## config.mk

```make
export PLATFORM = asap7
export DESIGN_NAME = fft_input_loader
export DESIGN_NICKNAME = d
export VERILOG_FILES = /design/src/rtl/fft_pkg.sv /design/src/rtl/fft_loader_bank.sv /design/src/rtl/fft_input_loader.sv
export SDC_FILE = /design/constraint.sdc
export NUM_CORES = 2
export LEC_CHECK = 0
export BUFFER_PORTS_ARGS = -buffer_cell BUFx2_ASAP7_75t_R
export CORE_AREA = 0.5 0.5 98.5 98.7
export CORNER = TC
export DETAILED_ROUTE_END_ITERATION = 16
export DIE_AREA = 0 0 99 99.2
export MAX_ROUTING_LAYER = M5
export SLEW_MARGIN = 20
export SYNTH_ARGS = -nofsm -noshare
export SYNTH_HDL_FRONTEND = slang
export SYNTH_SLANG_ARGS = --single-unit
```

## constraint.sdc

```tcl
# times in ps, capacitances in fF
create_clock -name clk -period 425 [get_ports clk]
set_input_delay 127.5 -clock clk [delete_from_list [all_inputs] [get_ports clk]]
set_output_delay 127.5 -clock clk [all_outputs]
set_load 10 [all_outputs]
```

## src/rtl/fft_pkg.sv

```systemverilog
// Shared definitions for the fft input loader: FSM state encoding and default
// frame geometry.
package fft_pkg;
    typedef enum logic [1:0] {
        IDLE = 2'd0,
        FILL = 2'd1,
        SEND = 2'd2,
        GAP  = 2'd3
    } state_t;

    localparam int WORDSIZE_DEF   = 16;
    localparam int NUMSAMPLES_DEF = 256;
    localparam int ADDRSIZE_DEF   = $clog2(NUMSAMPLES_DEF / 4);
endpackage

```

## src/rtl/fft_loader_bank.sv

```systemverilog
// One quarter-frame sample bank: synchronous write, registered read that holds
// its value whenever no read is requested.
module fft_loader_bank #(
    parameter int WORDSIZE = 16,
    parameter int ADDRSIZE = 6
) (
    input  logic                clk,
    input  logic                rst,
    input  logic                we,
    input  logic [ADDRSIZE-1:0] waddr,
    input  logic [WORDSIZE-1:0] wdata,
    input  logic                re,
    input  logic [ADDRSIZE-1:0] raddr,
    output logic [WORDSIZE-1:0] rdata
);
    logic [WORDSIZE-1:0] mem [0:(1<<ADDRSIZE)-1];

    always_ff @(posedge clk) begin
        if (we) mem[waddr] <= wdata;
    end

    always_ff @(posedge clk) begin
        if (rst)     rdata <= '0;
        else if (re) rdata <= mem[raddr];
    end
endmodule

```

## src/rtl/fft_input_loader.sv

```systemverilog
// Buffers one serial frame into four banks, then bursts it to fft stage 0 as
// N/4 four-lane beats holding radix-4 butterfly inputs.
module fft_input_loader
    import fft_pkg::*;
#(
    parameter int WORDSIZE   = WORDSIZE_DEF,
    parameter int NUMSAMPLES = NUMSAMPLES_DEF,
    parameter int ADDRSIZE   = ADDRSIZE_DEF,
    parameter int GAPCYCLES  = 2
) (
    input  logic                clk,
    input  logic                rst,
    input  logic                en,
    input  logic                in_valid,
    input  logic [WORDSIZE-1:0] in_data,
    output logic                in_ready,
    output logic                wr_en,
    output logic [WORDSIZE-1:0] data_out0,
    output logic [WORDSIZE-1:0] data_out1,
    output logic [WORDSIZE-1:0] data_out2,
    output logic [WORDSIZE-1:0] data_out3,
    output logic                busy,
    output logic                frame_done
);
    localparam int LOGN = $clog2(NUMSAMPLES);
    localparam int GAPW = (GAPCYCLES > 1) ? $clog2(GAPCYCLES) : 1;

    state_t              state;
    logic [LOGN-1:0]     fill_cnt;
    logic [ADDRSIZE-1:0] send_cnt;
    logic [GAPW-1:0]     gap_cnt;
    logic                accept;
    logic                sending;
    logic [WORDSIZE-1:0] lane [4];

    assign in_ready = (state == FILL);
    assign accept   = in_valid & in_ready;
    assign sending  = (state == SEND);
    assign busy     = (state != IDLE);

    always_ff @(posedge clk) begin
        if (rst) begin
            state      <= IDLE;
            fill_cnt   <= '0;
            send_cnt   <= '0;
            gap_cnt    <= '0;
            wr_en      <= 1'b0;
            frame_done <= 1'b0;
        end else begin
            // Bank reads land one cycle after the address, so wr_en trails SEND by one.
            wr_en      <= sending;
            frame_done <= wr_en & ~sending;
            case (state)
                IDLE: if (en) state <= FILL;
                FILL: if (accept) begin
                    fill_cnt <= fill_cnt + 1'b1;
                    if (&fill_cnt) state <= SEND;
                end
                SEND: begin
                    send_cnt <= send_cnt + 1'b1;
                    if (&send_cnt) state <= GAP;
                end
                GAP: begin
                    if (gap_cnt == GAPW'(GAPCYCLES - 1)) begin
                        gap_cnt <= '0;
                        state   <= en ? FILL : IDLE;
                    end else begin
                        gap_cnt <= gap_cnt + 1'b1;
                    end
                end
                default: state <= IDLE;
            endcase
        end
    end

    // Top two bits of the sample index pick the bank, so beat j gathers x[j + b*N/4].
    for (genvar b = 0; b < 4; b++) begin : g_bank
        fft_loader_bank #(
            .WORDSIZE(WORDSIZE),
            .ADDRSIZE(ADDRSIZE)
        ) u_bank (
            .clk  (clk),
            .rst  (rst),
            .we   (accept && (fill_cnt[LOGN-1 -: 2] == 2'(b))),
            .waddr(fill_cnt[ADDRSIZE-1:0]),
            .wdata(in_data),
            .re   (sending),
            .raddr(send_cnt),
            .rdata(lane[b])
        );
    end

    assign data_out0 = lane[0];
    assign data_out1 = lane[1];
    assign data_out2 = lane[2];
    assign data_out3 = lane[3];
endmodule

```

==> After elaboration in Yosys (flattened, before gate mapping) <==
Memory sizes are Yosys's and may differ from the RTL's. A register that Yosys moved wholly into a read port is not among the register bits.
Cells that the tools add are included.
{ "classes": {"reduce_logical": 11, "add_sub_neg": 3, "eq_ne": 11, "bitwise": 3, "n_mux": 16} }
{ "op_table": {"columns": ["cell", "count"], "rows": [
  ["1-bit 2-to-1 mux", 10],
  ["2-bit 2-to-1 mux", 5],
  ["8-bit by 1-bit adder with 8-bit output, second input constant", 1],
  ["2-bit equality test, second input constant", 4],
  ["2-bit one-hot mux with 4 select lines", 1],
  ["8-bit AND reduction", 1],
  ["6-bit by 1-bit adder with 6-bit output, second input constant", 1],
  ["2-bit by 1-bit inequality test with 1-bit output, second input constant", 3],
  ["6-bit AND reduction", 1],
  ["5-bit AND reduction", 1],
  ["2-bit by 1-bit equality test with 1-bit output, second input constant", 2],
  ["1-bit logical AND", 4],
  ["2-bit zero test", 2],
  ["2-bit inequality test, second input constant", 2],
  ["1-bit bitwise AND", 2],
  ["2-bit AND reduction", 1],
  ["2-bit nonzero test", 1],
  ["1-bit adder, second input constant", 1],
  ["1-bit inverter", 1]
]} }
{ "totals": {"n_memories": 4, "ramBits": 4096, "ff_bits": 19, "inputBits": 20} }
{ "memory_table": {"columns": ["memory", "words", "width", "read_ports", "rd_ports_with_merged_regs", "write_ports", "line_no", "rtl"], "rows": [
  ["g_bank[0].u_bank.mem", 64, 16, 1, 1, 1, "fft_loader_bank.sv:16", "logic [WORDSIZE-1:0] mem [0:(1<<ADDRSIZE)-1];"],
  ["g_bank[1].u_bank.mem", 64, 16, 1, 1, 1, "fft_loader_bank.sv:16", null],
  ["g_bank[2].u_bank.mem", 64, 16, 1, 1, 1, "fft_loader_bank.sv:16", null],
  ["g_bank[3].u_bank.mem", 64, 16, 1, 1, 1, "fft_loader_bank.sv:16", null]
]} }

==> Longest topological paths before layout <==
{ "logic_depth": {"ltp_word": 5, "depth_mapped": 12, "depth_no_buf": 7} }

==> Modules after synthesis <==
A second synthesis with hierarchy kept.
{ "hier_totals": {"cells_unflattened": 22369, "area_unflattened_um2": 2791.574} }
{ "by_module_without_submodules": {"columns": ["module", "seq_area_each_um2", "cells_each", "area_per_inst_um2", "instances"], "rows": [
  ["fft_loader_bank", 303.264, 5565, 694.562, 4],
  ["fft_input_loader", 5.540, 109, 13.326, 1]
]} }

==> Worst setup path before layout <==
OpenSTA, ideal clock, no wires.
{ "synth_timing": {"path_kind": "input -> register", "from": "input in_valid", "to": "memory g_bank[1].u_bank.mem[31][10]", "setup_time_ps": 20.0, "path_stages": 7, "required_time_ps": 405.0, "arrival_time_ps": 348.1, "setup_slack_ps": 56.8, "cell_sequence": "AND3x1 AND3x1 BUFx2 BUFx3 AND3x4 BUFx2 AO21x1"} }
{ "synth_via": {"elab_chain_len": 4} }
{ "synth_rtl": {"columns": ["item", "line_no", "rtl"], "rows": [
  ["start, declared", "fft_input_loader.sv:14", "input logic in_valid,"],
  ["1-bit bitwise AND", "fft_input_loader.sv:37", "assign accept = in_valid & in_ready;"],
  ["1-bit logical AND", "fft_input_loader.sv:84", ".we (accept && (fill_cnt[LOGN-1 -: 2] == 2'(b))),"],
  ["1-bit 2-to-1 mux", "fft_loader_bank.sv:19", "if (we) mem[waddr] <= wdata;"],
  ["1-bit 2-to-1 mux (implied by the code)", "fft_loader_bank.sv:19", null],
  ["end, declared", "fft_loader_bank.sv:16", null]
]} }
No other way between the ends.

==> impl_results.rst <==
.. list-table::
   :header-rows: 1

   * - Metric
     - Value
   * - Number of buffers created by CTS
     - 229
   * - Net count after synthesis
     - 21800
   * - Critical path launch point type
     - register
   * - Clock latency of the later-clocked register in the worst-skew pair
     - 160 ps
   * - Most Frequent Cell on Critical Path
     - BUFx6f_ASAP7_75t_R
   * - Max-slew headroom at the worst pin
     - 0.266
   * - Number of standard cells in the layout, taps in and fillers out
     - 23500
   * - Net switching power of the design
     - about 0.0048 W
   * - Setup CP Type
     - register to register
   * - Initial cell density of the core
     - 0.289
   * - Highest achievable clock rate
     - 2170 MHz
   * - Arrival time of the worst setup path
     - about 600 ps
   * - Fill cell count
     - 40700
   * - Total die area
     - 9820 sq um
   * - CTS tree
     - built
   * - Buffer levels on the longest clock path
     - 4
   * - IR Drop Worst-Case VDD
     - roughly 5500 uV
   * - Final setup slack of the worst path
     - -36.9 ps
   * - Clock input transition at the sequential cells of the worst setup and hold paths
     - between 15 and 20 ps
   * - Internal power summed over all cells
     - 0.0188 W
   * - Cell count after synthesis
     - 21700
   * - Worst-case setup slack after placement
     - -40.3 ps
   * - Die extent in y
     - 99.2 microns
   * - Number of nets with antenna violations after routing
     - 0
   * - Power density over cell area
     - 7610 nW/um^2
   * - Layout-stage area growth over the synthesis result
     - 11.4%
   * - Type of destination of the critical path
     - register
   * - Detailed-route wire length
     - 77800 microns
   * - Via count
     - 194000
   * - Synth Warn #
     - 1
   * - Sequential share of power
     - 0.500
   * - Post-detailed-route wirelength per cell
     - 3.31 microns
   * - Final sum of negative setup slack
     - -916 ps
   * - Data required, critical path
     - 567 ps
   * - Overall global routing resource usage
     - 0.113
   * - Highest-count cells in the layout ignoring fill and taps
     - DFFHQNx1_ASAP7_75t_R, AO21x1_ASAP7_75t_R, NOR2x1_ASAP7_75t_R
   * - Number of cell rows
     - 363
   * - Share of total power consumed by net switching
     - 0.202
   * - TritonCTS sink count
     - 4179
   * - Failing checks
     - setup timing
   * - Fin crit period
     - 462 ps
   * - Wire length of the first global-routing pass
     - about 110000 microns
   * - Post-synthesis sequential area ratio
     - 0.439
   * - Remaining design rule violation count
     - 0
   * - Worst-case clock skew
     - 20.6 ps
   * - Number of max-slew violations in the final report
     - 0
   * - Critical path cell sequence
     - BUFx6f, BUFx6f, BUFx12f, BUFx6f, BUFx12f, BUFx3, BUFx10, OA211x2, OR4x1, OA211x2, AO32x1, OA21x2
   * - Count of pins on the block boundary
     - ~90
   * - Count of placed standard cells including taps
     - 22600
   * - Cell area after technology mapping
     - 2770 sq um
   * - Placer Congestion
     - ~0.64
   * - Total grt overflow
     - 0
   * - 1st-iter DRT viols
     - 4737
   * - Count of endpoints failing hold in the final timing report
     - 0
   * - Area of the placeable core
     - 9600 sq um
   * - Number of buffers and inverters on the critical path
     - 7
   * - Count of state elements after synthesis
     - 4179
   * - Run status
     - finished, violations left
   * - Leading cell type in the layout, fill and taps excluded
     - DFFHQNx1_ASAP7_75t_R
   * - Total half-perimeter wirelength after legalization and detailed placement
     - 49500 microns
   * - Largest net degree at the start of global routing
     - 69
   * - Horizontal die dimension
     - 99 microns
   * - Net count of the finished layout
     - roughly 22000
   * - Prevailing post-synth register cell
     - DFFHQNx1_ASAP7_75t_R
   * - Setup-failing EPs final
     - 64
   * - # H-tree levels
     - 4
   * - Ratio of final minimum period to clock period
     - 1.09
   * - Leakage power
     - 3530 nW
   * - Gate family responsible for the most delay along the worst path
     - buffers and inverters
   * - Antenna diodes
     - 0
   * - Setup repair after global routing missed its margin
     - true
   * - Async set or reset register ratio after synthesis
     - 0
   * - Number of global-route vias before repair
     - 161000
   * - Count of distinct cell types in the synthesized netlist
     - 33
   * - Critical-path top delay cell
     - DFFHQNx3_ASAP7_75t_R
   * - Clock Power Share
     - 0.477
   * - Port Buf Inserts
     - 87
   * - Mapped Avg Cell Area
     - 0.128 sq um
   * - Hold WC Path Type
     - input pin to register
   * - Master cell of the clock root buffer
     - BUFx24_ASAP7_75t_R
   * - Combinational Power Share
     - 0.023
   * - Per-cell via count in the routed design
     - 8.27
   * - CP Max Fanout
     - 22
   * - Max_cap viols
     - 0
   * - Proportion of layout cells with a drive suffix above 1
     - 0.225
   * - Pin slew with the least headroom to its limit
     - 235 ps
   * - Stage delay of the slowest cell on the critical path
     - between 70 and 80 ps
   * - Detailed-routing iteration count for the pre-antenna-repair pass
     - 5
==> timing repair <==
action                                  CTS  global route
endpoints found under the setup margin  131            72
gates cloned                             50           118
pin swaps                                60           336
hold buffers                             40             0
gates resized for setup                 609           586
hold endpoints to repair                219             0
setup buffers                            86           188
==> area by class of cell <==
type | instances | area, sq um | area share
repair buffers | 2127 | 303 | 0.0981
clock buffers | 369 | 130 | 0.0419
inverters | 1640 | 73.1 | 0.0236
multi-input cells | 13900 | 1320 | 0.428
clock inverters | 53 | 7.04 | 0.00228
well taps | 1273 | 37.1 | 0.0120
repair inverters | 2 | 0.292 | 0.0000943
flip-flops and latches | 4179 | 1220 | 0.394
==> power by group through the flow <==
| stage | Combinational [W] | Clock [W] | Sequential (W) |
|---|---|---|---|
| floorplan | 0.000390 | 0 | 0.0121 |
| global placement | 0.000534 | 0 | 0.0122 |
| detailed placement | 0.000534 | 0 | 0.0122 |
| CTS | 0.000547 | 0.0112 | 0.0118 |
| global route | 0.000573 | 0.0116 | 0.0117 |
| finish | 0.000550 | 0.0112 | 0.0118 |
==> worst min-delay path, delay by kind of cell <==
kind	cells	cell delay (ps)
compound gates	1	29
buf+inv	2	53
==> cell usage after synthesis, types with 10 or more instances <==
master                   n  area share
INVx1_ASAP7_75t_R     1638       0.026
AO32x1_ASAP7_75t_R      22     0.00092
OA211x2_ASAP7_75t_R   1591       0.067
BUFx3_ASAP7_75t_R      587       0.019
NOR2x1_ASAP7_75t_R    4083        0.13
AND3x4_ASAP7_75t_R     240       0.018
BUFx6f_ASAP7_75t_R      82      0.0043
OR5x1_ASAP7_75t_R      114      0.0048
OR3x1_ASAP7_75t_R       99      0.0031
AO221x1_ASAP7_75t_R     18     0.00095
NAND2x1_ASAP7_75t_R   2602       0.082
AND3x1_ASAP7_75t_R      64      0.0020
BUFx2_ASAP7_75t_R     1384       0.036
DFFHQNx1_ASAP7_75t_R  4179        0.44
AO21x1_ASAP7_75t_R    4186        0.13
OA21x2_ASAP7_75t_R     149      0.0055
AO22x1_ASAP7_75t_R      71      0.0034
BUFx4f_ASAP7_75t_R      10     0.00042
AOI22x1_ASAP7_75t_R     20      0.0011
AND2x2_ASAP7_75t_R      17     0.00054
AND4x1_ASAP7_75t_R      19     0.00070
AO33x2_ASAP7_75t_R     248       0.013
OR4x1_ASAP7_75t_R      297       0.011
==> cells by family (layout without fill, tap and decap cells) <==
group                     Yosys count  after routing  synth area share
buffers and inverters            3705           4191            0.0857
AOI/OAI and AO/OA                6314           6314             0.224
DFF                              4179           4179             0.439
and+or+nand+nor                  7541           7542             0.251
xor gates and xnor gates            5              5          0.000289
==> state kept, by name, indices dropped and copies added, names as in the netlist <==
name / flops
fill_cnt: 8
frame_done: 1
g_bank.u_bank.mem: 4096
g_bank.u_bank.rdata: 64
gap_cnt: 1
send_cnt: 6
state: 2
wr_en: 1
==> final timing paths <==
check | startpoint | cells after the start | endpoint | slack [ps]
max reg2reg | send_cnt[0] | 12 | g_bank[0].u_bank.rdata[7] | -37
min | in_data[14] | 3 | g_bank[2].u_bank.mem[1][14] | 46
max | send_cnt[0] | 12 | g_bank[0].u_bank.rdata[7] | -37
min reg2reg | g_bank[1].u_bank.mem[63][2] | 2 | g_bank[1].u_bank.mem[63][2] | 66
==> per-layer routing <==
layer  part of all wire  GRT usage  wire length [microns]  vias up
M1                    -          -                      -    72500
M2                 0.41      0.220                  31700   111000
M3                 0.48      0.177                  37100    10600
M4                0.099     0.0155                   7710      726
M5                0.017     0.0100                   1300        0
M6                    0          -                      0        0
M7                    0          -                      0        -
==> per-stage QoR <==
| stage | instance area, sq um | hold WS [ps] | total power (W) | util |
|---|---|---|---|---|
| 3_3_place_gp | 2850 | 65.5 | 0.0127 | 0.297 |
| 5_1_grt | 3090 | 26.6 | 0.0239 | 0.322 |
| 2_1_floorplan | 2770 | 64.3 | 0.0125 | - |
| 3_5_place_dp | 2850 | 65.3 | 0.0127 | 0.297 |
| 4_1_cts | 3030 | 1.38 | 0.0236 | 0.316 |
| 6_report | 3090 | 46.1 | 0.0235 | 0.322 |
Power figures use the tool's default switching activity.
